Note: the PDK is modified. The flow below ran on ASAP7 with modified .lib files, in which the cells' delays, pin capacitances and power were randomly rescaled. The results are therefore not those of the original ASAP7. The other PDK files (.lef, .gds, wire RC) are unchanged.

[config.mk]
export PLATFORM = asap7
export DESIGN_NAME = vedic_mult_pipe
export DESIGN_NICKNAME = d
export VERILOG_FILES = /design/src/rtl/vedic_mult_pipe.sv
export SDC_FILE = /design/constraint.sdc
export NUM_CORES = 1
export LEC_CHECK = 0
export BC_NLDM_LIB_FILES = /design/modified/asap7sc7p5t_AO_RVT_FF_nldm_211120.lib /design/modified/asap7sc7p5t_INVBUF_RVT_FF_nldm_220122.lib /design/modified/asap7sc7p5t_OA_RVT_FF_nldm_211120.lib /design/modified/asap7sc7p5t_SIMPLE_RVT_FF_nldm_211120.lib /design/modified/asap7sc7p5t_SEQ_RVT_FF_nldm_220123.lib
export BUFFER_PORTS_ARGS = -buffer_cell BUFx4_ASAP7_75t_R
export CAP_MARGIN = 20
export CORE_MARGIN = 2.5
export CORE_UTILIZATION = 65
export CORNER = BC
export DETAILED_ROUTE_END_ITERATION = 12
export GPL_ROUTABILITY_DRIVEN = 0
export GPL_TIMING_DRIVEN = 0
export PLACE_DENSITY = 0.85
export SETUP_SLACK_MARGIN = 50.0
export SYNTH_ARGS = -nofsm -noshare
export SYNTH_HDL_FRONTEND = slang
export SYNTH_SLANG_ARGS = --single-unit
export TNS_END_PERCENT = 1
[constraint.sdc]
# times in ps, capacitances in fF
create_clock -name clk -period 1340 [get_ports clk]
set_input_delay 268 -clock clk [delete_from_list [all_inputs] [get_ports clk]]
set_output_delay 268 -clock clk [all_outputs]
set_load 10 [all_outputs]
[src/rtl/vedic_mult_pipe.sv]
// vedic_mult_pipe: 3-stage valid/ready pipelined vedic multiplier, full 2*WIDTH-bit product.
//   clk, rst (async, active-high); in_valid/in_ready/in_a/in_b operand handshake;
//   out_valid/out_ready/out_p product handshake. Optional macro SIGNED_MODE_EN adds
//   in_signed (per-transaction two's-complement mode via sign-magnitude around the core).
module vedic_mult_pipe #(
  parameter int WIDTH = 16
) (
  input  logic               clk,
  input  logic               rst,
  input  logic               in_valid,
  output logic               in_ready,
  input  logic [WIDTH-1:0]   in_a,
  input  logic [WIDTH-1:0]   in_b,
`ifdef SIGNED_MODE_EN
  input  logic               in_signed,
`endif
  output logic               out_valid,
  input  logic               out_ready,
  output logic [2*WIDTH-1:0] out_p
);
  localparam int HALF = WIDTH / 2;
  localparam int PW = 2 * WIDTH;
  logic w_adv3, w_adv2;
  logic r_v1, r_v2, r_out_valid;
  logic [WIDTH-1:0] w_a, w_b, r_a, r_b;
  logic [WIDTH-1:0] w_q0, w_q1, w_q2, w_q3, r_q0, r_q1, r_q2, r_q3;
  logic [PW-1:0] w_sum, w_res, r_out_p;
  assign w_adv3 = !r_out_valid || out_ready;
  assign w_adv2 = !r_v2 || w_adv3;
  assign in_ready = !r_v1 || w_adv2;
  assign out_valid = r_out_valid;
  assign out_p = r_out_p;
`ifdef SIGNED_MODE_EN
  logic w_neg, r_neg1, r_neg2;
  // Core is unsigned; the most negative operand's magnitude 2^(WIDTH-1) still fits WIDTH bits.
  assign w_a = (in_signed && in_a[WIDTH-1]) ? -in_a : in_a;
  assign w_b = (in_signed && in_b[WIDTH-1]) ? -in_b : in_b;
  assign w_neg = in_signed && (in_a[WIDTH-1] ^ in_b[WIDTH-1]);
  assign w_res = r_neg2 ? -w_sum : w_sum;
`else
  assign w_a = in_a;
  assign w_b = in_b;
  assign w_res = w_sum;
`endif
  vedic_mul #(.N(HALF)) u_q0 (.i_a(r_a[HALF-1:0]),     .i_b(r_b[HALF-1:0]),     .o_p(w_q0));
  vedic_mul #(.N(HALF)) u_q1 (.i_a(r_a[WIDTH-1:HALF]), .i_b(r_b[HALF-1:0]),     .o_p(w_q1));
  vedic_mul #(.N(HALF)) u_q2 (.i_a(r_a[HALF-1:0]),     .i_b(r_b[WIDTH-1:HALF]), .o_p(w_q2));
  vedic_mul #(.N(HALF)) u_q3 (.i_a(r_a[WIDTH-1:HALF]), .i_b(r_b[WIDTH-1:HALF]), .o_p(w_q3));
  // Add tree is one bit wider than the product; the carry-out is provably zero and dropped by the cast.
  assign w_sum = PW'((PW+1)'(r_q0) + (((PW+1)'(r_q1) + (PW+1)'(r_q2)) << HALF) + ((PW+1)'(r_q3) << WIDTH));
  always_ff @(posedge clk or posedge rst)
    if (rst) begin
      r_v1 <= 1'b0;
      r_v2 <= 1'b0;
      r_out_valid <= 1'b0;
      r_a <= '0;
      r_b <= '0;
      r_q0 <= '0;
      r_q1 <= '0;
      r_q2 <= '0;
      r_q3 <= '0;
      r_out_p <= '0;
`ifdef SIGNED_MODE_EN
      r_neg1 <= 1'b0;
      r_neg2 <= 1'b0;
`endif
    end else begin
      if (in_ready) r_v1 <= in_valid;
      if (in_ready && in_valid) begin
        r_a <= w_a;
        r_b <= w_b;
`ifdef SIGNED_MODE_EN
        r_neg1 <= w_neg;
`endif
      end
      if (w_adv2) r_v2 <= r_v1;
      if (w_adv2 && r_v1) begin
        r_q0 <= w_q0;
        r_q1 <= w_q1;
        r_q2 <= w_q2;
        r_q3 <= w_q3;
`ifdef SIGNED_MODE_EN
        r_neg2 <= r_neg1;
`endif
      end
      if (w_adv3) r_out_valid <= r_v2;
      if (w_adv3 && r_v2) r_out_p <= w_res;
    end
endmodule

// vedic_mul: combinational N x N vedic multiplier, recursing on half-width products down to 2x2 cells.
module vedic_mul #(
  parameter int N = 8
) (
  input  logic [N-1:0]   i_a,
  input  logic [N-1:0]   i_b,
  output logic [2*N-1:0] o_p
);
  localparam int H = N / 2;
  generate
    if (N == 2) begin : g_cell
      logic w_c, w_hh;
      // Carry out of the cross terms is set only when all four bits are one.
      assign w_c = i_a[1] & i_b[0] & i_a[0] & i_b[1];
      assign w_hh = i_a[1] & i_b[1];
      assign o_p = {w_hh & w_c, w_hh ^ w_c, (i_a[1] & i_b[0]) ^ (i_a[0] & i_b[1]), i_a[0] & i_b[0]};
    end else begin : g_split
      logic [N-1:0] w_q0, w_q1, w_q2, w_q3;
      vedic_mul #(.N(H)) u_q0 (.i_a(i_a[H-1:0]), .i_b(i_b[H-1:0]), .o_p(w_q0));
      vedic_mul #(.N(H)) u_q1 (.i_a(i_a[N-1:H]), .i_b(i_b[H-1:0]), .o_p(w_q1));
      vedic_mul #(.N(H)) u_q2 (.i_a(i_a[H-1:0]), .i_b(i_b[N-1:H]), .o_p(w_q2));
      vedic_mul #(.N(H)) u_q3 (.i_a(i_a[N-1:H]), .i_b(i_b[N-1:H]), .o_p(w_q3));
      assign o_p = (2*N)'((2*N+1)'(w_q0) + (((2*N+1)'(w_q1) + (2*N+1)'(w_q2)) << H) + ((2*N+1)'(w_q3) << N));
    end
  endgenerate
endmodule

[asap7_excerpts/config.mk]
# Excerpt of asap7/config.mk
# A value set with ?= is a default, which the design's own settings replace.
export DONT_USE_CELLS          = *x1p*_ASAP7* *xp*_ASAP7*
export DONT_USE_CELLS          += SDF* ICG*
export IO_PLACER_H             ?= M4
export IO_PLACER_V             ?= M5
export PLACE_DENSITY ?= 0.60
export MIN_ROUTING_LAYER       ?= M2
export MIN_CLK_ROUTING_LAYER   ?= M4
export MAX_ROUTING_LAYER       ?= M7
[asap7_excerpts/tech.lef]
# Excerpt of asap7/lef/asap7_tech_1x_201209.lef
LAYER M1
  TYPE ROUTING ;
  DIRECTION VERTICAL ;
  PITCH 0.036 ;
  WIDTH 0.018 ;
END M1
LAYER M2
  TYPE ROUTING ;
  DIRECTION HORIZONTAL ;
  WIDTH 0.018 ;
  PITCH 0.045 0.036 ;
END M2
LAYER M3
  TYPE ROUTING ;
  DIRECTION VERTICAL ;
  PITCH 0.036 ;
  WIDTH 0.018 ;
END M3
LAYER M4
  TYPE ROUTING ;
  DIRECTION HORIZONTAL ;
  PITCH 0.048 ;
  WIDTH 0.024 ;
END M4
LAYER M5
  TYPE ROUTING ;
  DIRECTION VERTICAL ;
  PITCH 0.048 ;
  WIDTH 0.024 ;
END M5
LAYER M6
  TYPE ROUTING ;
  DIRECTION HORIZONTAL ;
  PITCH 0.064 ;
  WIDTH 0.032 ;
END M6
LAYER M7
  TYPE ROUTING ;
  DIRECTION VERTICAL ;
  PITCH 0.064 ;
  WIDTH 0.032 ;
  TYPE ROUTING ;
  DIRECTION VERTICAL ;
END M7
# Excerpt of asap7/lef/asap7sc7p5t_28_R_1x_220121a.lef
SITE asap7sc7p5t
  CLASS CORE ;
  SIZE 0.054 BY 0.270 ;
END asap7sc7p5t
[asap7_excerpts/setRC.tcl]
# Excerpt of asap7/setRC.tcl
# kohm/um and fF/um, for estimates until the routed wires are extracted.
set_layer_rc -layer M2 -resistance 4.62311E-02 -capacitance 1.84542E-01
set_layer_rc -layer M3 -resistance 3.63251E-02 -capacitance 1.53955E-01
set_layer_rc -layer M4 -resistance 2.03083E-02 -capacitance 1.89434E-01
set_layer_rc -layer M5 -resistance 1.93005E-02 -capacitance 1.71593E-01
set_layer_rc -layer M6 -resistance 1.18619E-02 -capacitance 1.76146E-01
set_layer_rc -layer M7 -resistance 1.25311E-02 -capacitance 1.47030E-01
set_wire_rc -signal -resistance 3.23151E-02 -capacitance 1.73323E-01
set_wire_rc -clock -resistance 5.13971E-02 -capacitance 1.44549E-01
[asap7_excerpts/modified/cells.lib]
/* modified .lib: these are not the original PDK's values */
/* Excerpt of the modified library that the flow read. Cells: for some kinds of gate, the type with
   the most total area after synthesis of run 1. It also covers part of the worst setup path after
   synthesis of run 1. Delay tables are given for some arcs of that path, cut to the rows and
   columns near its slews and loads. Of an arc's conditions, only those that set its delay on the
   path are kept. Further tables are examples, with their first few index points only. All files
   have the units and conditions of the first. Everything else is left out. */
/* /design/modified/asap7sc7p5t_AO_RVT_FF_nldm_211120.lib (modified) */
library (asap7sc7p5t_AO_RVT_FF_nldm_211120) {
  delay_model : table_lookup;
  capacitive_load_unit (1,ff);
  leakage_power_unit : "1pW";
  time_unit : "1ps";
  voltage_unit : "1V";
  input_threshold_pct_fall : 50;
  input_threshold_pct_rise : 50;
  nom_voltage : 0.77;
  output_threshold_pct_fall : 50;
  output_threshold_pct_rise : 50;
  slew_lower_threshold_pct_fall : 10;
  slew_lower_threshold_pct_rise : 10;
  slew_upper_threshold_pct_fall : 90;
  slew_upper_threshold_pct_rise : 90;
  lu_table_template (delay_template_7x7_x1) {
    variable_1 : input_net_transition;
    variable_2 : total_output_net_capacitance;
  }
  cell (AO21x1_ASAP7_75t_R) {
    area : 0.08748;
    leakage_power () {
      value : 63.9718;
    }
    pin (Y) {
      direction : output;
      function : "(A1 * A2) + (B)";
      timing () {
        related_pin : "B";
        timing_sense : positive_unate;
        timing_type : combinational;
        when : "(!A1 * A2)";
        cell_fall (delay_template_7x7_x1) {
          index_1 ("5, 10, 20");
          index_2 ("0.72, 1.44, 2.88");
          values ( \
            "20.8304, 23.8648, 29.1362", \
            "22.38, 25.4167, 30.6726", \
            "25.2831, 28.35, 33.6376" \
          );
        }
      }
    }
    pin (A1) {
      direction : input;
      capacitance : 0.502206;
    }
    pin (A2) {
      direction : input;
      capacitance : 0.51368;
    }
    pin (B) {
      direction : input;
      capacitance : 0.513915;
    }
  }
}
/* /design/modified/asap7sc7p5t_INVBUF_RVT_FF_nldm_220122.lib (modified) */
library (asap7sc7p5t_INVBUF_RVT_FF_nldm_211120) {
  lu_table_template (delay_template_7x7_x1) {
    variable_1 : input_net_transition;
    variable_2 : total_output_net_capacitance;
  }
  cell (BUFx2_ASAP7_75t_R) {
    area : 0.0729;
    leakage_power () {
      value : 66.9735;
    }
    pin (Y) {
      direction : output;
      function : "A";
      timing () {
        related_pin : "A";
        timing_sense : positive_unate;
        timing_type : combinational;
        cell_rise (delay_template_7x7_x1) {
          index_1 ("5, 10");
          index_2 ("1.44, 2.88");
          values ( \
            "15.3996, 18.175", \
            "17.25, 20.0183" \
          );
        }
      }
    }
    pin (A) {
      direction : input;
      capacitance : 0.455863;
    }
  }
  cell (INVx1_ASAP7_75t_R) {
    area : 0.04374;
    leakage_power () {
      value : 15.3296;
    }
    pin (Y) {
      direction : output;
      function : "!A";
      timing () {
        related_pin : "A";
        timing_sense : negative_unate;
        timing_type : combinational;
        cell_fall (delay_template_7x7_x1) {
          index_1 ("20, 40, 80");
          index_2 ("0.72, 1.44, 2.88");
          values ( \
            "8.63202, 11.7858, 16.6563", \
            "10.8472, 15.0994, 21.6854", \
            "13.4631, 19.169, 27.8644" \
          );
        }
      }
    }
    pin (A) {
      direction : input;
      capacitance : 0.567484;
    }
  }
}
/* /design/modified/asap7sc7p5t_OA_RVT_FF_nldm_211120.lib (modified) */
library (asap7sc7p5t_OA_RVT_FF_nldm_211120) {
  lu_table_template (delay_template_7x7_x1) {
    variable_1 : input_net_transition;
    variable_2 : total_output_net_capacitance;
  }
  cell (OA21x2_ASAP7_75t_R) {
    area : 0.10206;
    leakage_power () {
      value : 87.6108;
    }
    pin (Y) {
      direction : output;
      function : "(A1 * B) + (A2 * B)";
      timing () {
        related_pin : "A1";
        timing_sense : positive_unate;
        timing_type : combinational;
        cell_fall (delay_template_7x7_x1) {
          index_1 ("20, 40, 80");
          index_2 ("1.44, 2.88");
          values ( \
            "18.8369, 21.1366", \
            "22.0697, 24.4441", \
            "26.9799, 29.4821" \
          );
        }
      }
    }
    pin (A1) {
      direction : input;
      capacitance : 0.408116;
    }
    pin (A2) {
      direction : input;
      capacitance : 0.428003;
    }
    pin (B) {
      direction : input;
      capacitance : 0.419972;
    }
  }
}
/* /design/modified/asap7sc7p5t_SIMPLE_RVT_FF_nldm_211120.lib (modified) */
library (asap7sc7p5t_SIMPLE_RVT_FF_nldm_250407) {
  lu_table_template (delay_template_7x7) {
    variable_1 : input_net_transition;
    variable_2 : total_output_net_capacitance;
  }
  power_lut_template (power_template_7x7) {
    variable_1 : input_transition_time;
    variable_2 : total_output_net_capacitance;
  }
  cell (AND2x2_ASAP7_75t_R) {
    area : 0.08748;
    cell_leakage_power : 53.9198;
    leakage_power () {
      value : 53.9198;
    }
    pin (Y) {
      direction : output;
      function : "(A * B)";
      timing () {
        related_pin : "A";
        timing_sense : positive_unate;
        timing_type : combinational;
        cell_rise (delay_template_7x7) {
          index_1 ("5, 10, 20");
          index_2 ("1.44, 2.88, 5.76");
          values ( \
            "12.9006, 15.1096, 18.9201", \
            "13.7617, 15.9686, 19.774", \
            "15.2984, 17.517, 21.3338" \
          );
        }
      }
    }
    pin (A) {
      direction : input;
      capacitance : 0.542906;
    }
    pin (B) {
      direction : input;
      capacitance : 0.553931;
    }
  }
  cell (FAx1_ASAP7_75t_R) {
    area : 0.20412;
    cell_leakage_power : 55.2634;
    leakage_power () {
      value : 55.2634;
    }
    pin (CON) {
      direction : output;
      function : "(!A * !B) + (!A * !CI) + (!B * !CI)";
      timing () {
        related_pin : "B";
        timing_sense : negative_unate;
        timing_type : combinational;
        when : "(A * !CI)";
        cell_fall (delay_template_7x7) {
          index_1 ("20, 40, 80, 160");
          index_2 ("0.72, 1.44, 2.88");
          values ( \
            "23.5422, 27.9558, 36.4887", \
            "29.4712, 35.1804, 44.9731", \
            "36.9782, 44.4347, 57.2247", \
            "46.4098, 55.9563, 72.7983" \
          );
        }
      }
      internal_power () {
        related_pin : "CI";
        rise_power (power_template_7x7) {
          index_1 ("5, 10, 20");
          index_2 ("0.72, 1.44");
          values ( \
            "0.845694, 0.851519", \
            "0.833248, 0.842382", \
            "0.813666, 0.826987" \
          );
        }
      }
    }
    pin (SN) {
      direction : output;
      function : "(A * B * !CI) + (A * !B * CI) + (!A * B * CI) + (!A * !B * !CI)";
    }
    pin (A) {
      direction : input;
      capacitance : 1.92068;
    }
    pin (B) {
      direction : input;
      capacitance : 2.10746;
    }
    pin (CI) {
      direction : input;
      capacitance : 1.55221;
    }
  }
  cell (NAND2x1_ASAP7_75t_R) {
    area : 0.08748;
    cell_leakage_power : 41.623;
    leakage_power () {
      value : 41.623;
    }
    pin (Y) {
      direction : output;
      function : "(!A) + (!B)";
      timing () {
        related_pin : "B";
        timing_sense : negative_unate;
        timing_type : combinational;
        cell_rise (delay_template_7x7) {
          index_1 ("5, 10");
          index_2 ("1.44, 2.88, 5.76");
          values ( \
            "7.39776, 10.9267, 17.7667", \
            "8.82559, 12.3623, 19.2503" \
          );
        }
      }
    }
    pin (A) {
      direction : input;
      capacitance : 0.744496;
    }
    pin (B) {
      direction : input;
      capacitance : 0.745579;
    }
  }
  cell (NOR2x1_ASAP7_75t_R) {
    area : 0.08748;
    cell_leakage_power : 35.7809;
    leakage_power () {
      value : 35.7809;
    }
    pin (Y) {
      direction : output;
      function : "(!A * !B)";
      timing () {
        related_pin : "A";
        timing_sense : negative_unate;
        timing_type : combinational;
        cell_rise (delay_template_7x7) {
          index_1 ("5, 10, 20");
          index_2 ("0.72, 1.44");
          values ( \
            "6.31528, 8.07355", \
            "7.44964, 9.26403", \
            "8.91106, 11.0743" \
          );
        }
      }
    }
    pin (A) {
      direction : input;
      capacitance : 0.827974;
    }
    pin (B) {
      direction : input;
      capacitance : 0.839184;
    }
  }
  cell (OR2x2_ASAP7_75t_R) {
    area : 0.08748;
    cell_leakage_power : 71.5553;
    leakage_power () {
      value : 71.5553;
    }
    pin (Y) {
      direction : output;
      function : "(A) + (B)";
    }
    pin (A) {
      direction : input;
      capacitance : 0.545413;
    }
    pin (B) {
      direction : input;
      capacitance : 0.54344;
    }
  }
  cell (OR4x1_ASAP7_75t_R) {
    area : 0.10206;
    pin (Y) {
      direction : output;
      function : "(A) + (B) + (C) + (D)";
      timing () {
        related_pin : "C";
        timing_sense : positive_unate;
        timing_type : combinational;
        cell_fall (delay_template_7x7) {
          index_1 ("20, 40");
          index_2 ("0.72, 1.44, 2.88");
          values ( \
            "39.0167, 43.057, 49.6981", \
            "43.2117, 47.4048, 54.1291" \
          );
        }
      }
    }
    pin (A) {
      direction : input;
      capacitance : 0.624084;
    }
    pin (B) {
      direction : input;
      capacitance : 0.582963;
    }
    pin (C) {
      direction : input;
      capacitance : 0.581717;
    }
    pin (D) {
      direction : input;
      capacitance : 0.598921;
    }
  }
  cell (TIEHIx1_ASAP7_75t_R) {
    area : 0.04374;
    cell_leakage_power : 0.510259;
    leakage_power () {
      value : 0.510259;
    }
    pin (H) {
      direction : output;
      function : "1";
    }
  }
  cell (XNOR2x2_ASAP7_75t_R) {
    area : 0.16038;
    cell_leakage_power : 118.861;
    leakage_power () {
      value : 118.861;
    }
    pin (Y) {
      direction : output;
      function : "(A * B) + (!A * !B)";
      timing () {
        related_pin : "B";
        timing_sense : negative_unate;
        timing_type : combinational;
        when : "!A";
        cell_fall (delay_template_7x7) {
          index_1 ("5, 10, 20");
          index_2 ("1.44, 2.88");
          values ( \
            "31.6824, 35.0296", \
            "33.2305, 36.5711", \
            "35.6948, 39.0371" \
          );
        }
      }
      internal_power () {
        related_pin : "B";
        rise_power (power_template_7x7) {
          index_1 ("5, 10, 20");
          index_2 ("1.44, 2.88");
          values ( \
            "1.97314, 2.00428", \
            "1.95429, 1.98357", \
            "1.94286, 1.97272" \
          );
        }
      }
    }
    pin (A) {
      direction : input;
      capacitance : 0.898259;
    }
    pin (B) {
      direction : input;
      capacitance : 0.841902;
    }
  }
}
/* /design/modified/asap7sc7p5t_SEQ_RVT_FF_nldm_220123.lib (modified) */
library (asap7sc7p5t_SEQ_RVT_FF_nldm_220123) {
  lu_table_template (delay_template_7x7) {
    variable_1 : input_net_transition;
    variable_2 : total_output_net_capacitance;
  }
  power_lut_template (passive_power_template_7x1) {
    variable_1 : input_transition_time;
  }
  cell (DFFASRHQNx1_ASAP7_75t_R) {
    area : 0.37908;
    leakage_power () {
      value : 68.6416;
    }
    pin (QN) {
      direction : output;
      function : "IQN";
      timing () {
        related_pin : "CLK";
        timing_sense : non_unate;
        timing_type : rising_edge;
        cell_fall (delay_template_7x7) {
          index_1 ("5, 10");
          index_2 ("0.72, 1.44");
          values ( \
            "54.7836, 60.6611", \
            "57.0819, 62.9668" \
          );
        }
      }
    }
    pin (CLK) {
      direction : input;
      capacitance : 0.337112;
      internal_power () {
        when : "(!D * !RESETN * !SETN * !QN)";
        rise_power (passive_power_template_7x1) {
          index_1 ("5, 10, 20");
          values ( \
            "0.451575, 0.445041, 0.438712" \
          );
        }
      }
    }
    pin (D) {
      direction : input;
      capacitance : 0.417697;
    }
    pin (RESETN) {
      direction : input;
      capacitance : 0.537949;
    }
    pin (SETN) {
      direction : input;
      capacitance : 0.780188;
    }
    ff (IQN,IQNN) {
      clear : "!SETN";
      clocked_on : "CLK";
      next_state : "!D";
      preset : "!RESETN";
    }
  }
}
# results with the modified .lib
Word-level counts from Yosys, hierarchy flattened

Cells that the tools add are included.
W data, S select, Z words.

Word-level logic and storage cells: 658
Register bits after elaboration: 131
Input bits: 36
Output and inout port bits: 34

Reduce and logical (&&, ||, !) cells: 9
$add $sub $neg: 63
Bitwise operators: 576

Operators by type and width:

| kind                | count |
|---|---|
| $and A1 B1 Y1       | 448 |
| $add A4 B7 Y8       | 16 |
| $add A8 B8 Y8       | 16 |
| $xor A1 B1 Y1       | 128 |
| $add A4 B4 Y5       | 16 |
| $add A16 B16 Y16    | 4 |
| $add A8 B16 Y16     | 4 |
| $add A8 B8 Y9       | 4 |
| $add A26 B32 Y32    | 1 |
| $add A16 B25 Y26    | 1 |
| $add A16 B16 Y17    | 1 |
| $logic_and A1 B1 Y1 | 3 |
| $logic_not A1 Y1    | 3 |
| $logic_or A1 B1 Y1  | 3 |

Logic depth before layout (Yosys ltp)

Gate-level depths: netlist of run 1.

Depth in word-level cells: 10
Gate-level depth with buffers: 29
Depth with buffers taken out: 24

Cells and area by module

A second synthesis of run 1 with hierarchy kept.

Cell total of the unflattened synthesis: 2424
Area total of the unflattened synthesis: 304.153 sq um

By module, submodules not included:

| module                                         | times used | area each (sq um) | cells an instance | sequential area each (sq um) |
|---|---|---|---|---|
| vedic_mult_pipe                                | 1          | 131.526           | 984               | 49.659 |
| vedic_mul (u_q0 ...)                           | 4          | 16.738            | 140               | 0.000 |
| vedic_mul (u_q0.g_split.u_q0.g_split.u_q0 ...) | 64         | 0.831             | 7                 | 0.000 |
| vedic_mul (u_q0.g_split.u_q0 ...)              | 16         | 3.280             | 27                | 0.000 |

Worst setup path before layout of run 1

OpenSTA, ideal clock, no wires.

Path type: reg-to-reg
From: reg r_a[8]
To: reg r_q1[12]
Arrival: 840.0 ps
Setup time: 21.9 ps
Path buffers: 5
Stages on the path, launching flop included: 25
Period minus slack after synthesis: 861.9 ps
Data required time: 1318.1 ps
Path slack: 478.1 ps
Path through: DFFASRHQNx1 -> BUFx2 -> BUFx2 -> BUFx2 -> BUFx2 -> OR4x1 -> FAx1 -> FAx1 -> FAx1 -> XNOR2x2 -> XNOR2x2 -> FAx1 -> MAJx2 -> AOI211x1 -> XOR2x2 -> FAx1 -> INVx1 -> OA21x2 -> OR3x1 -> AO21x1 -> OA21x2 -> NAND2x1 -> FAx1 -> OA21x2 -> BUFx2

Word-level cells in the longest chain between the ends: 9
Elaborated cells between the ends (all ways): 37
Classes of those cells: add/sub (9); bitwise (28)

Ends and longest elaborated chain:

| what                                                  | line | text |
|---|---|---|
| start: declaration                                    | 25   | `logic [WIDTH-1:0] w_a, w_b, r_a, r_b;` |
| start signal: assignment                              | 70   | `r_a <= w_a;` |
| $and A1 B1 Y1 (2 in a row)                            | 104  | `assign w_c = i_a[1] & i_b[0] & i_a[0] & i_b[1];` |
| $xor A1 B1 Y1 / $and A1 B1 Y1 (equally long branches) | 106  | `assign o_p = {w_hh & w_c, w_hh ^ w_c, (i_a[1] & i_b[0]) ^ (i_a[0] & i_b[1]), i_a[0] & i_b[0]};` |
| $add A4 B4 Y5                                         | 113  | `assign o_p = (2*N)'((2*N+1)'(w_q0) + (((2*N+1)'(w_q1) + (2*N+1)'(w_q2)) << H) + ((2*N+1)'(w_q3) << N));` |
| $add A4 B7 Y8                                         | 113  |  |
| $add A8 B8 Y8                                         | 113  |  |
| $add A8 B8 Y9                                         | 113  |  |
| $add A8 B16 Y16 *                                     | 113  |  |
| $add A16 B16 Y16 *                                    | 113  |  |
| via u_q1.o_p[12]                                      | 97   | `output logic [2*N-1:0] o_p` |
| end signal: assignment                                | 79   | `r_q1 <= w_q1;` |
| end: declaration                                      | 26   | `logic [WIDTH-1:0] w_q0, w_q1, w_q2, w_q3, r_q0, r_q1, r_q2, r_q3;` |

Mark *: on every way through the listed nets, which the timed path passes. The rest lies on a longest branch.
A chain may end at the register's enable or synchronous reset.

Final worst setup path of run 1

Same ends and word-level chain as after synthesis.

Cells and area after synthesis of run 1, for the excerpt's cell types

Cells by type:

| cell             | count | area (sq um) |
|---|---|---|
| DFFASRHQNx1      | 131   | 49.659 |
| XNOR2x2          | 175   | 28.066 |
| FAx1             | 118   | 24.086 |
| NOR2x1           | 197   | 17.234 |
| BUFx2            | 197   | 14.361 |
| OA21x2           | 113   | 11.533 |
| AO21x1           | 118   | 10.323 |
| OR2x2            | 114   | 9.973 |
| NAND2x1          | 104   | 9.098 |
| INVx1            | 189   | 8.267 |
| AND2x2           | 79    | 6.911 |
| OR4x1            | 37    | 3.776 |
| TIEHIx1          | 1     | 0.044 |
| other types (40) | 469   | 60.259 |
| all cells        | 2042  | 253.590 |

Worst setup path after synthesis of run 1, arc by arc

OpenSTA, ideal clock, no wires.

Path type: reg-to-reg
Launch clock arrival: 0.0 ps

Arc by arc:

| cell           | timing arc | edge in and out | input slew (ps) | fanout | output load (fF) | arc delay (ps) | output arrival (ps) |
|---|---|---|---|---|---|---|---|
| DFFASRHQNx1    | CLK->QN    | rise->fall      | 0.0             | 1      | 0.46             | 50.3           | 50.3 |
| BUFx2          | A->Y       | fall->fall      | 19.0            | 9      | 7.28             | 30.8           | 81.1 |
| BUFx2          | A->Y       | fall->fall      | 25.3            | 10     | 6.22             | 31.3           | 112.4 |
| BUFx2          | A->Y       | fall->fall      | 22.5            | 10     | 5.45             | 29.3           | 141.6 |
| BUFx2          | A->Y       | fall->fall      | 20.2            | 10     | 6.37             | 29.9           | 171.6 |
| OR4x1          | C->Y       | fall->fall      | 22.7            | 1      | 1.55             | 44.2           | 215.7 |
| FAx1           | CI->SN     | fall->rise      | 20.3            | 1      | 2.10             | 66.7           | 282.4 |
| FAx1           | B->CON     | rise->fall      | 69.4            | 2      | 1.91             | 45.9           | 328.3 |
| FAx1           | CI->CON    | fall->rise      | 56.8            | 1      | 0.89             | 38.9           | 367.2 |
| XNOR2x2        | A->Y       | rise->rise      | 54.2            | 1      | 0.84             | 35.3           | 402.5 |
| XNOR2x2        | B->Y       | rise->fall      | 10.3            | 1      | 2.11             | 34.9           | 437.3 |
| FAx1           | B->CON     | fall->rise      | 13.2            | 2      | 2.72             | 39.8           | 477.2 |
| [2 not listed] | --         | --              | --              | --     | --               | --             | -- |
| XOR2x2         | B->Y       | fall->fall      | 83.3            | 1      | 2.11             | 43.5           | 612.6 |
| FAx1           | B->CON     | fall->rise      | 16.9            | 3      | 1.94             | 35.5           | 648.2 |
| INVx1          | A->Y       | rise->fall      | 54.2            | 4      | 2.85             | 23.7           | 671.9 |
| OA21x2         | A1->Y      | fall->fall      | 29.8            | 2      | 1.39             | 20.3           | 692.2 |
| OR3x1          | B->Y       | fall->fall      | 8.2             | 1      | 0.51             | 27.0           | 719.2 |
| AO21x1         | B->Y       | fall->fall      | 13.4            | 2      | 0.80             | 23.7           | 743.0 |
| OA21x2         | A2->Y      | fall->fall      | 13.1            | 1      | 0.75             | 16.8           | 759.8 |
| NAND2x1        | B->Y       | fall->rise      | 6.0             | 1      | 1.55             | 8.0            | 767.7 |
| FAx1           | CI->CON    | rise->fall      | 14.1            | 1      | 0.76             | 19.7           | 787.4 |
| FAx1           | CON->SN    | fall->rise      | 31.1            | 1      | 0.40             | 18.9           | 806.4 |
| OA21x2         | A1->Y      | rise->rise      | 34.3            | 1      | 0.46             | 19.8           | 826.2 |
| BUFx2          | A->Y       | rise->rise      | 6.1             | 1      | 0.42             | 13.8           | 840.0 |

Arrival: 840.0 ps
Data required time: 1318.1 ps
Path slack: 478.1 ps

# results with the modified .lib
==> results of run 1 <==
==> worst reg2reg max path: cells and delay by family (launching register included) <==
kind	cells	stage delay [ps]
flip-flops	1	56
XOR/XNOR	1	46
buffers and inverters	6	188
AO/OA/AOI/OAI	5	140
AND/OR/NAND/NOR	4	118
adder cells (fa/ha/maj)	7	410
==> registers in the layout, indices dropped and copies added, names as in the netlist <==
register / flops
out_p: 32
r_a: 16
r_b: 16
r_q0: 16
r_q1: 16
r_q2: 16
r_q3: 16
out_valid: 1
r_v1: 1
r_v2: 1
==> synthesized netlist by cell type, types with 13 or more instances <==
library cell             count
OR3x1_ASAP7_75t_R           91
MAJx2_ASAP7_75t_R           47
OA21x2_ASAP7_75t_R         113
AND2x2_ASAP7_75t_R          79
OA211x2_ASAP7_75t_R         31
AND3x1_ASAP7_75t_R          30
NAND3x1_ASAP7_75t_R         13
AOI211x1_ASAP7_75t_R        15
AO21x1_ASAP7_75t_R         118
DFFASRHQNx1_ASAP7_75t_R    131
OR4x1_ASAP7_75t_R           37
BUFx2_ASAP7_75t_R          197
NOR2x1_ASAP7_75t_R         197
OR2x2_ASAP7_75t_R          114
XNOR2x2_ASAP7_75t_R        175
AOI21x1_ASAP7_75t_R         36
OAI21x1_ASAP7_75t_R         28
NAND2x1_ASAP7_75t_R        104
INVx1_ASAP7_75t_R          189
FAx1_ASAP7_75t_R           118
XOR2x2_ASAP7_75t_R          44
==> through the flow <==
| stage | utilization | area [sq um] | hold slack (ps) |
|---|---|---|---|
| after global routing | 0.720 | 276 | 58.6 |
| after CTS | 0.720 | 276 | 57.4 |
| after detailed placement | 0.707 | 271 | 57.0 |
| after global placement | 0.706 | 270 | 56.1 |
| final | 0.720 | 276 | 58.0 |
| after floorplan | - | 259 | 52.8 |
==> path summary, 6_finish.rpt <==
check	startpoint	endpoint	depth (start not counted)
setup reg to reg	r_a[8]	r_q1[12]	23
setup / recovery	r_a[8]	r_q1[12]	23
max in group asynchronous	rst	r_b[12]	3
hold / removal	r_q0[2]	r_q0[2]	1
min in group asynchronous	rst	out_p[2]	2
hold reg to reg	r_q0[2]	r_q0[2]	1
==> logic make-up (layout without fill, tap and decap cells) <==
| logic type | count (synthesis) | count (layout) |
|---|---|---|
| simple gates | 695 | 695 |
| compound gates | 419 | 419 |
| buf+inv | 410 | 512 |
| xor+xnor | 221 | 221 |
| fa+ha+maj | 165 | 165 |
| flops | 131 | 131 |
| other cells | 1 | 131 |
==> per-layer routing <==
metal,part of all wire,track usage,vias to the layer above
M6,0.0017,0,0
M3,0.52,0.253,1482
M7,0,0,-
M1,-,-,6683
M5,0.017,0.0155,4
M4,0.15,0.0435,118
M2,0.30,0.248,10300
==> cell type report <==
type                            count  share of cell area
Buffer                            219              0.0619
Clock inverter                     12             0.00333
Sequential cell                   131               0.180
Tie cell                          131              0.0208
Tap cell                          144              0.0152
Clock buffer                       20              0.0138
Inverter                          191              0.0305
Multi-Input combinational cell   1500               0.647
Timing Repair Buffer               70              0.0275
==> impl_metrics.ini, run 1 <==
[routing]
drt-vias-per-instance = 7.69
wl_m3_mm = 3.12
wl_m2_mm = 1.82
antenna_left = 0
detailroute.wirelength.m4_um = 917
drt_drc_violations_left = 0
drt_pass1_iterations = 4
num_vias = 18600
drt_iter0_drc = 488
route.final.wire_length_mm = 5.96
routedWlPerCell_um = 2.47

[synthesis]
ys.flop_type = DFFASRHQNx1_ASAP7_75t_R
synthesized_cell_area_sq_um = 254
synthesis.area_per_instance_sq_um = 0.124
synth_top_area_cell = DFFASRHQNx1_ASAP7_75t_R
yosys_register_bits = 131
fraction_of_post_synthesis_cell_area_in_the_top_cell_type_by_area = 0.196
synth_sequential_area_ratio = 0.196
synth_top_cells_by_area = DFFASRHQNx1_ASAP7_75t_R 20%, XNOR2x2_ASAP7_75t_R 11%, FAx1_ASAP7_75t_R 9.5%
post_synth_and_or_nand_nor_area_fraction = 0.249
post_synth_fa_ha_maj_area_fraction = 0.119
post_synth_inst_count = 2042
synth-warning-count = 1
synth-compound-area-share = 0.195
synth.lib_cells_used.distinct = 53
synth-async-reset-ratio = 1.00
xor_xnor_share_of_the_synthesized_area = 0.140
synth_comb_area_leader = simple AND/OR/NAND/NOR gates

[worst_setup_path]
worst-endpoint-arrival_ps = 1028
crit_path_cell_chain = BUFx2 > BUFx2 > BUFx2 > BUFx2 > OR4x1 > FAx1 > FAx1 > FAx1 > AND2x2 > FAx1 > MAJx2 > AOI211x1 > XOR2x2 > FAx1 > INVx1 > OA21x2 > OR3x1 > AO21x1 > OA21x2 > NAND2x1 > FAx1 > OA21x2 > BUFx2
worstPathBufferInverterCount = 6
cp.required_ps = 1393
crit_path_max_incr_delay_ps = 100
delay_heaviest_family_cp = adder cells
cp_common_cell = FAx1_ASAP7_75t_R
end_kind = register
start_kind = register
timing.critical_path.fanout_max = 10
r2r_slack_ps = 365
timing.critical_path.slowest_stage_cell = FAx1_ASAP7_75t_R
timing_worst_setup_path_type = register to register

[clock_tree]
clock_sinks = 131
cts_made_buffers = 17
max-clock-path-buffers = 2
post-cts-setup-buffer-count = 0
cts_hold_repair.buffers = 0
clkSlewWorstSetupHoldPaths_ps = 12
cts.repair.resized = 0
root_buffer = BUFx4_ASAP7_75t_R
cts_tree = done
htree_levels = 4
worstSkewPairLatency_ps = 73

[timing]
achievable-frequency_mhz = 1030
setup_slack_ps = 365
timing.clock.skew_ps = 5.62
worst-slew-pin-transition_ps = 199
slew_viol_final = 0
setup_repair_after_global_routing_missed_its_margin = no
timing.final.crit_share = 0.727
clock_period_minus_worst_slack_ps = 975
max_slew_margin = 0.378
count_of_endpoints_failing_hold_in_the_final_timing_report = 0
setup_viol_count_final = 0
timing.setup.tns_ps = 0

[floorplanning]
floorplan.initialDensity = 0.662
std_cell_rows = 72
placeableCoreArea_sq_um = 383
floorplan.die.height_um = 24.8
fp.dieArea_sq_um = 613
io-pin-count = 70
die-width_um = 24.8

[global_routing]
grt_pass1_wl_mm = 9.15
global_route.overflow_total = 0
pin_count_of_the_biggest_net_entering_global_routing = 52
vias_in_the_first_global_route = 17000
groute.usage.overall = 0.116

[placement]
hpwlAfterDp_mm = 4.92
pre_cts_ws_ps = 381
buffer_ports.inserted = 68
dp.cells = 2386

[cells_and_area]
fillerInstances = 1959
finalNonFillerCells = 2418
multi_input_area_sq_um = 178
drive_gt1_frac = 0.430
mostFrequentLayoutCells = 197 x NOR2x1_ASAP7_75t_R, 197 x BUFx2_ASAP7_75t_R, 188 x INVx1_ASAP7_75t_R, 175 x XNOR2x2_ASAP7_75t_R
diodes = 0
design.final.nets = 2415
register_area_sq_um = 49.7
synthToLayoutAreaGrowth_pct = 8.76

[run_status]
result_of_the_run = finished, final reports clean

[flow_run]
maxCapViolations = 0

[hold_path]
hold_path_class = register to register
Power of run 1 is not shown: default switching activity piles up to over one toggle a cycle in this logic, so the estimate is an artifact.
==> run 2, diff against run 1 <==
--- a/config.mk
+++ b/config.mk
@@ -5,16 +5,17 @@
 export SDC_FILE = /design/constraint.sdc
 export NUM_CORES = 1
 export LEC_CHECK = 0
+export ABC_AREA = 1
 export BC_NLDM_LIB_FILES = /design/modified/asap7sc7p5t_AO_RVT_FF_nldm_211120.lib /design/modified/asap7sc7p5t_INVBUF_RVT_FF_nldm_220122.lib /design/modified/asap7sc7p5t_OA_RVT_FF_nldm_211120.lib /design/modified/asap7sc7p5t_SIMPLE_RVT_FF_nldm_211120.lib /design/modified/asap7sc7p5t_SEQ_RVT_FF_nldm_220123.lib
 export BUFFER_PORTS_ARGS = -buffer_cell BUFx4_ASAP7_75t_R
 export CAP_MARGIN = 20
 export CORE_MARGIN = 2.5
-export CORE_UTILIZATION = 65
+export CORE_UTILIZATION = 58
 export CORNER = BC
 export DETAILED_ROUTE_END_ITERATION = 12
 export GPL_ROUTABILITY_DRIVEN = 0
 export GPL_TIMING_DRIVEN = 0
-export PLACE_DENSITY = 0.85
+export PLACE_DENSITY = 0.81
 export SETUP_SLACK_MARGIN = 50.0
 export SYNTH_ARGS = -nofsm -noshare
 export SYNTH_HDL_FRONTEND = slang
==> constraint.sdc (replaced) <==
# times in ps, capacitances in fF
create_clock -name clk -period 810 [get_ports clk]
set_input_delay 162 -clock clk [delete_from_list [all_inputs] [get_ports clk]]
set_output_delay 162 -clock clk [all_outputs]
set_load 10 [all_outputs]
# results with the modified .lib
==> run 2 against run 1 <==
Net effect: area after synthesis shrank 6.6%; cell count decreased by 0.45%; first-iteration DRC count down 28%; synthesized cell count decreased by 2.2%; via count is 11% lower; sequential cell count unchanged; register-to-register slack got worse by 310 ps; wire length down 16%; worst setup slack got worse by 310 ps; critical endpoint is now r_q0[13]; highest routed layer is now M5.
==> impl_metrics.ini, run 2 <==
[synthesis]
synth.lib_cells_used.distinct = 43
synth-async-reset-ratio = 1.00
ys.flop_type = DFFASRHQNx1_ASAP7_75t_R
synth_top_area_cell = DFFASRHQNx1_ASAP7_75t_R
synthesis.area_per_instance_sq_um = 0.119
synth-warning-count = 1
yosys_register_bits = 131
synthesized_cell_area_sq_um = 237
post-synth-top-count-cell = INVx1_ASAP7_75t_R
synth_sequential_area_ratio = 0.210
post_synth_inst_count = 1998
synth_commonest_cells = 300 x INVx1_ASAP7_75t_R, 295 x NOR2x1_ASAP7_75t_R, 242 x NAND2x1_ASAP7_75t_R, 131 x DFFASRHQNx1_ASAP7_75t_R, 127 x OAI21x1_ASAP7_75t_R
fraction_of_post_synthesis_cell_area_in_the_top_cell_type_by_area = 0.210
synth_top_cells_by_area = DFFASRHQNx1_ASAP7_75t_R 21%, NOR2x1_ASAP7_75t_R 11%, FAx1_ASAP7_75t_R 10%

[routing]
routedWlPerCell_um = 2.09
drt_iter0_drc = 349
num_vias = 16500
wl_m3_mm = 2.65
detailroute.wirelength.m4_um = 684
drt-vias-per-instance = 6.86
drt_drc_violations_left = 0
wl_m2_mm = 1.62
route.final.wire_length_mm = 5.04
drt_pass1_iterations = 5
antenna_left = 0

[global_routing]
vias_in_the_first_global_route = 15500
groute.usage.overall = 0.0960
global_route.overflow_total = 0
pin_count_of_the_biggest_net_entering_global_routing = 70
grt_pass1_wl_mm = 7.90

[timing]
slew_viol_final = 0
setup_repair_after_global_routing_missed_its_margin = yes
worst-slew-pin-transition_ps = 128
clock_period_minus_worst_slack_ps = 758
setup_slack_ps = 52.5
timing.clock.skew_ps = 4.40
setup_viol_count_final = 0
achievable-frequency_mhz = 1320
max_slew_margin = 0.600
count_of_endpoints_failing_hold_in_the_final_timing_report = 0
timing.final.crit_share = 0.935

[cells_and_area]
design.final.nets = 2401
most_common_cell_after_layout_fill_and_taps_aside = NOR2x1_ASAP7_75t_R
multi_input_area_sq_um = 162
drive_gt1_frac = 0.300
fillerInstances = 2144
mostFrequentLayoutCells = 293 x NOR2x1_ASAP7_75t_R, 289 x INVx1_ASAP7_75t_R, 241 x NAND2x1_ASAP7_75t_R, 131 x DFFASRHQNx1_ASAP7_75t_R, 131 x TIEHIx1_ASAP7_75t_R
diodes = 0
synthToLayoutAreaGrowth_pct = 11.5
register_area_sq_um = 49.7
finalInstanceArea_sq_um = 264
flip_flop_count_of_the_largest_register_all_copies_and_words_added = 32
final_core_occ = 0.656

[floorplanning]
die-width_um = 25.2
floorplan.initialDensity = 0.589
fp.dieArea_sq_um = 635
std_cell_rows = 74
floorplan.die.height_um = 25.2
io-pin-count = 70
placeableCoreArea_sq_um = 402

[power_and_ir_drop]
power_per_cell_area_nw_per_um2 = 13600
power.static_leakage_nw = 104
vdd_ir_drop_max_mv = 5.30
total_power_mw = 3.60

[clock_tree]
max-clock-path-buffers = 2
htree_levels = 4
clkSlewWorstSetupHoldPaths_ps = 12
cts_hold_repair.buffers = 0
worstSkewPairLatency_ps = 73
cts_tree = done
root_buffer = BUFx4_ASAP7_75t_R
clock_sinks = 131
cts_made_buffers = 17

[worst_setup_path]
cp-startpoint = r_a[7]
end_kind = register
rr_endpoint = r_q0[13]
timing.critical_path.fanout_max = 10
worst_r2r_startpoint = r_a[7]
crit_end = r_q0[13]
r2r_slack_ps = 52
cp.required_ps = 862
worst-endpoint-arrival_ps = 810
worst_r2r_path_depth = 25
timing_worst_setup_path_type = register to register
start_kind = register

[flow_run]
maxCapViolations = 0

[placement]
place_area_sq_um = 255
buffer_ports.inserted = 69
pre_cts_ws_ps = -2.73
hpwlAfterDp_mm = 4.15

[hold_path]
hold_path_class = register to register

[run_status]
result_of_the_run = finished, final reports clean
run 2: logic make-up after synthesis:
kind of cell,count (synthesis),synth area share
and+or+nand+nor,767,0.302
buffers and inverters,445,0.105
AOI/OAI and AO/OA,366,0.166
adders and majority gates,121,0.103
DFF,131,0.210
other,1,0.000185
xor gates and xnor gates,167,0.114
run 2: what timing repair did:
action,CTS,global route
setup endpoints to repair,7,10
setup buffers,14,15
gates resized for setup,39,28
pin swaps,14,25
run 2: worst max-delay path, stage by stage, from the launching register on:
cell and delay, ps:
DFFASRHQNx1_ASAP7_75t_R 57, BUFx2_ASAP7_75t_R 36, NOR2x1_ASAP7_75t_R 15, AO21x1_ASAP7_75t_R 28, NAND2x1_ASAP7_75t_R 12, FAx1_ASAP7_75t_R 61, FAx1_ASAP7_75t_R 36, INVx1_ASAP7_75t_R 19
FAx1_ASAP7_75t_R 78, FAx1_ASAP7_75t_R 43, INVx1_ASAP7_75t_R 18, FAx1_ASAP7_75t_R 35, FAx1_ASAP7_75t_R 42, FAx1_ASAP7_75t_R 66, INVx1_ASAP7_75t_R 24, NAND2x2_ASAP7_75t_R 10
NAND2x2_ASAP7_75t_R 11, NAND2x1_ASAP7_75t_R 6, NAND2x1_ASAP7_75t_R 13, NAND2x1_ASAP7_75t_R 8, OA21x2_ASAP7_75t_R 16, BUFx6f_ASAP7_75t_R 14, FAx1_ASAP7_75t_R 21, XNOR2x2_ASAP7_75t_R 34
AND2x2_ASAP7_75t_R 13, AO21x1_ASAP7_75t_R 14
run 2: metal layers:
layer | share of wire | up-vias | track usage
M1 | - | 6226 | -
M2 | 0.32 | 9120 | 0.211
M3 | 0.53 | 1084 | 0.209
M4 | 0.14 | 83 | 0.0256
M5 | 0.017 | 0 | 0.0172
M6 | 0 | 0 | 0
M7 | 0 | - | 0
run 2: metrics by stage:
| step | hold slack (ps) | TNS, ps | cells |
|---|---|---|---|
| global placement | 49.7 | 0 | 2345 |
| floorplan | 48.0 | 0 | 2128 |
| detailed placement | 50.1 | -2.73 | 2347 |
| CTS | 50.6 | 0 | 2392 |
| finish | 49.8 | 0 | 2407 |
| global route | 51.8 | 0 | 2407 |
run 2: area by class of cell:
type / count / area share
multi-input cells: 1421 / 0.615
flip-flops and latches: 131 / 0.188
inverters: 317 / 0.0546
plain buffers: 128 / 0.0471
repair buffers: 100 / 0.0388
tie cells: 131 / 0.0217
well taps: 148 / 0.0163
clock buffers: 21 / 0.0153
clock inverters: 10 / 0.00276
run 2: how the worst min path moves through the flow:
| stage | startpoint | slack (ps) | cells past startpoint | end |
|---|---|---|---|---|
| floorplan | r_q0[11] | 48 | 1 | r_q0[11] |
| detailed placement | out_p[17] | 50 | 1 | out_p[17] |
| global placement | out_p[17] | 50 | 1 | out_p[17] |
| CTS | out_p[17] | 51 | 1 | out_p[17] |
| finish | out_p[19] | 50 | 1 | out_p[19] |
| global route | out_p[19] | 52 | 1 | out_p[19] |
run 2: power by group:
group	internal [mW]	switching, mW	leakage [nW]	total, mW
Sequential	0.500	0.0559	5.45	0.556
Clock	0.239	0.0846	3.15	0.324
Combinational	1.55	1.17	95.2	2.72
Total	2.29	1.31	104	3.60
Note: power is estimated with default switching activity, not from simulation.
==> run 3, diff against run 2 <==
--- a/config.mk
+++ b/config.mk
@@ -9,13 +9,16 @@
 export BC_NLDM_LIB_FILES = /design/modified/asap7sc7p5t_AO_RVT_FF_nldm_211120.lib /design/modified/asap7sc7p5t_INVBUF_RVT_FF_nldm_220122.lib /design/modified/asap7sc7p5t_OA_RVT_FF_nldm_211120.lib /design/modified/asap7sc7p5t_SIMPLE_RVT_FF_nldm_211120.lib /design/modified/asap7sc7p5t_SEQ_RVT_FF_nldm_220123.lib
 export BUFFER_PORTS_ARGS = -buffer_cell BUFx4_ASAP7_75t_R
 export CAP_MARGIN = 20
+export CELL_PAD_IN_SITES_DETAIL_PLACEMENT = 1
+export CELL_PAD_IN_SITES_GLOBAL_PLACEMENT = 2
 export CORE_MARGIN = 2.5
-export CORE_UTILIZATION = 58
+export CORE_UTILIZATION = 38
 export CORNER = BC
+export CTS_CLUSTER_DIAMETER = 40
 export DETAILED_ROUTE_END_ITERATION = 12
 export GPL_ROUTABILITY_DRIVEN = 0
 export GPL_TIMING_DRIVEN = 0
-export PLACE_DENSITY = 0.81
+export PLACE_DENSITY_LB_ADDON = 0.1
 export SETUP_SLACK_MARGIN = 50.0
 export SYNTH_ARGS = -nofsm -noshare
 export SYNTH_HDL_FRONTEND = slang
# results with the modified .lib
==> run 3 against run 2 <==
Net effect: combinational power increased by 1%; critical endpoint unchanged; fmax grew 2.0%; sequential share of layout area is 0.37 points lower; final area grew 2.0%; hold slack barely moved; die area increased by 41%; wire length grew 22%; global-route usage down 1.3 points.
==> impl_metrics.ini, run 3 (same netlist as run 2, synthesis figures left out) <==
[run_status]
result_of_the_run = finished, final reports clean

[worst_setup_path]
worst_r2r_path_depth = 26
r2r_slack_ps = 67
start_kind = register
end_kind = register
worst_r2r_startpoint = r_b[7]
rr_endpoint = r_q0[13]
cp.required_ps = 858
worst-endpoint-arrival_ps = 791
timing_worst_setup_path_type = register to register
timing.critical_path.fanout_max = 10

[timing]
setup_repair_after_global_routing_missed_its_margin = yes
count_of_endpoints_failing_hold_in_the_final_timing_report = 0
clock_period_minus_worst_slack_ps = 743
worst-slew-pin-transition_ps = 129
setup_slack_ps = 67.0
achievable-frequency_mhz = 1350
hold_slack_ps = 49.8
setup_viol_count_final = 0
max_slew_margin = 0.598
timing.clock.skew_ps = 8.46
slew_viol_final = 0
timing.final.crit_share = 0.917

[floorplanning]
floorplan.initialDensity = 0.387
die-width_um = 30.0
floorplan.die.height_um = 30.0
io-pin-count = 70
fp.dieArea_sq_um = 898
std_cell_rows = 91
placeableCoreArea_sq_um = 612

[clock_tree]
worstSkewPairLatency_ps = 72
max-clock-path-buffers = 2
htree_levels = 4
clock_sinks = 131
clkSlewWorstSetupHoldPaths_ps = 11
cts_made_buffers = 17
root_buffer = BUFx8_ASAP7_75t_R
cts_tree = done

[global_routing]
pin_count_of_the_biggest_net_entering_global_routing = 60
busiest_layer = M2
vias_in_the_first_global_route = 15600
global_route.overflow_total = 0
grt_pass1_wl_mm = 9.16
globalRoutem2Util = 0.199
m3_usage = 0.170
groute.usage.overall = 0.0831
routing_usage_on_m4 = 0.0202

[routing]
wl_m2_mm = 2.55
detailroute.wirelength.m4_um = 475
antenna_left = 0
drt_iter0_drc = 254
num_vias = 16500
route.final.wire_length_mm = 6.14
wl_m3_mm = 3.04
drt-vias-per-instance = 6.73
drt_pass1_iterations = 4
drt_drc_violations_left = 0
routedWlPerCell_um = 2.50

[hold_path]
hold_end = out_p[19]
holdPathStages = 1
hold_path_class = register to register
worst_hold_startpoint = out_p[19]

[placement]
pre_cts_ws_ps = -36.1
buffer_ports.inserted = 69
dp.cells = 2381
hpwlAfterDp_mm = 4.99

[cells_and_area]
design.final.nets = 2416
fillerInstances = 4120
diodes = 0
finalNonFillerCells = 2457
synthToLayoutAreaGrowth_pct = 13.7
most_common_cell_after_layout_fill_and_taps_aside = NOR2x1_ASAP7_75t_R
drive_gt1_frac = 0.306
final_core_occ = 0.440
flip_flop_count_of_the_largest_register_all_copies_and_words_added = 32
mostFrequentLayoutCells = 294 x NOR2x1_ASAP7_75t_R, 286 x INVx1_ASAP7_75t_R, 241 x NAND2x1_ASAP7_75t_R, 131 x DFFASRHQNx1_ASAP7_75t_R, 131 x TIEHIx1_ASAP7_75t_R

[power_and_ir_drop]
vdd_ir_drop_max_mv = 3.20
total_power_mw = 3.83
power.static_leakage_nw = 107
power_per_cell_area_nw_per_um2 = 14200

[flow_run]
maxCapViolations = 0
-- run 3: layout make-up --
| type | instances | area [sq um] | share of cell area |
|---|---|---|---|
| buffer | 128 | 12.4 | 0.0460 |
| clock inverter | 11 | 1.12 | 0.00417 |
| multi-input combinational | 1421 | 162 | 0.603 |
| inverter | 317 | 14.5 | 0.0539 |
| tap | 182 | 5.31 | 0.0197 |
| sequential | 131 | 49.7 | 0.184 |
| clock buffer | 21 | 6.59 | 0.0245 |
| timing repair buffer | 115 | 11.6 | 0.0431 |
| tie | 131 | 5.73 | 0.0213 |
-- run 3: worst max-delay path, stage by stage, from the launching register on --
cell                     delay, ps
DFFASRHQNx1_ASAP7_75t_R         65
BUFx4f_ASAP7_75t_R              28
INVx3_ASAP7_75t_R               17
AO22x2_ASAP7_75t_R              33
NAND2x1_ASAP7_75t_R             13
FAx1_ASAP7_75t_R                45
INVx1_ASAP7_75t_R               15
FAx1_ASAP7_75t_R                36
FAx1_ASAP7_75t_R                85
FAx1_ASAP7_75t_R                42
INVx1_ASAP7_75t_R               17
FAx1_ASAP7_75t_R                33
FAx1_ASAP7_75t_R                42
FAx1_ASAP7_75t_R                56
BUFx3_ASAP7_75t_R               27
INVx3_ASAP7_75t_R                8
NAND2x2_ASAP7_75t_R              7
NAND2x2_ASAP7_75t_R              8
NAND2x1_ASAP7_75t_R              6
NAND2x1_ASAP7_75t_R              9
NAND2x1_ASAP7_75t_R              7
OA21x2_ASAP7_75t_R              16
BUFx6f_ASAP7_75t_R              14
FAx1_ASAP7_75t_R                21
XNOR2x2_ASAP7_75t_R             35
AND2x2_ASAP7_75t_R              14
AO21x1_ASAP7_75t_R              15
-- run 3: layer usage --
layer  vias to the layer above  part of all wire
M4                          54             0.077
M3                         606              0.50
M6                           0                 0
M1                        6258                 -
M5                           0             0.011
M7                           -                 0
M2                        9629              0.42
-- run 3: how the worst max path moves through the flow --
stage,start,to,slack (ps),depth (start not counted)
CTS,r_a[12],r_q3[11],45,23
floorplan,r_a[0],r_q0[13],73,24
finish,r_b[7],r_q0[13],67,26
global route,r_a[4],r_q2[11],38,23
global placement,r_a[6],r_q0[13],-31,26
detailed placement,r_a[6],r_q0[13],-36,26
-- run 3: power breakdown --
part / switching [mW] / internal [mW]
clock: 0.107 / 0.402
combinational: 1.19 / 1.57
sequential: 0.0554 / 0.500
-- run 3: through the flow --
step / area (sq um) / TNS (ps)
6_report: 269 / 0
5_1_grt: 269 / 0
4_1_cts: 267 / 0
3_5_place_dp: 256 / -85.4
3_3_place_gp: 255 / -74.9
2_1_floorplan: 243 / 0
-- run 3: repair_timing --
action | 4_1_cts | 5_1_grt
pin swaps | 28 | 38
setup buffers | 27 | 17
hold buffers | 0 | 0
endpoints found under the setup margin | 18 | 14
hold endpoints to repair | 0 | 0
gates resized for setup | 53 | 32
cloned | 0 | 0
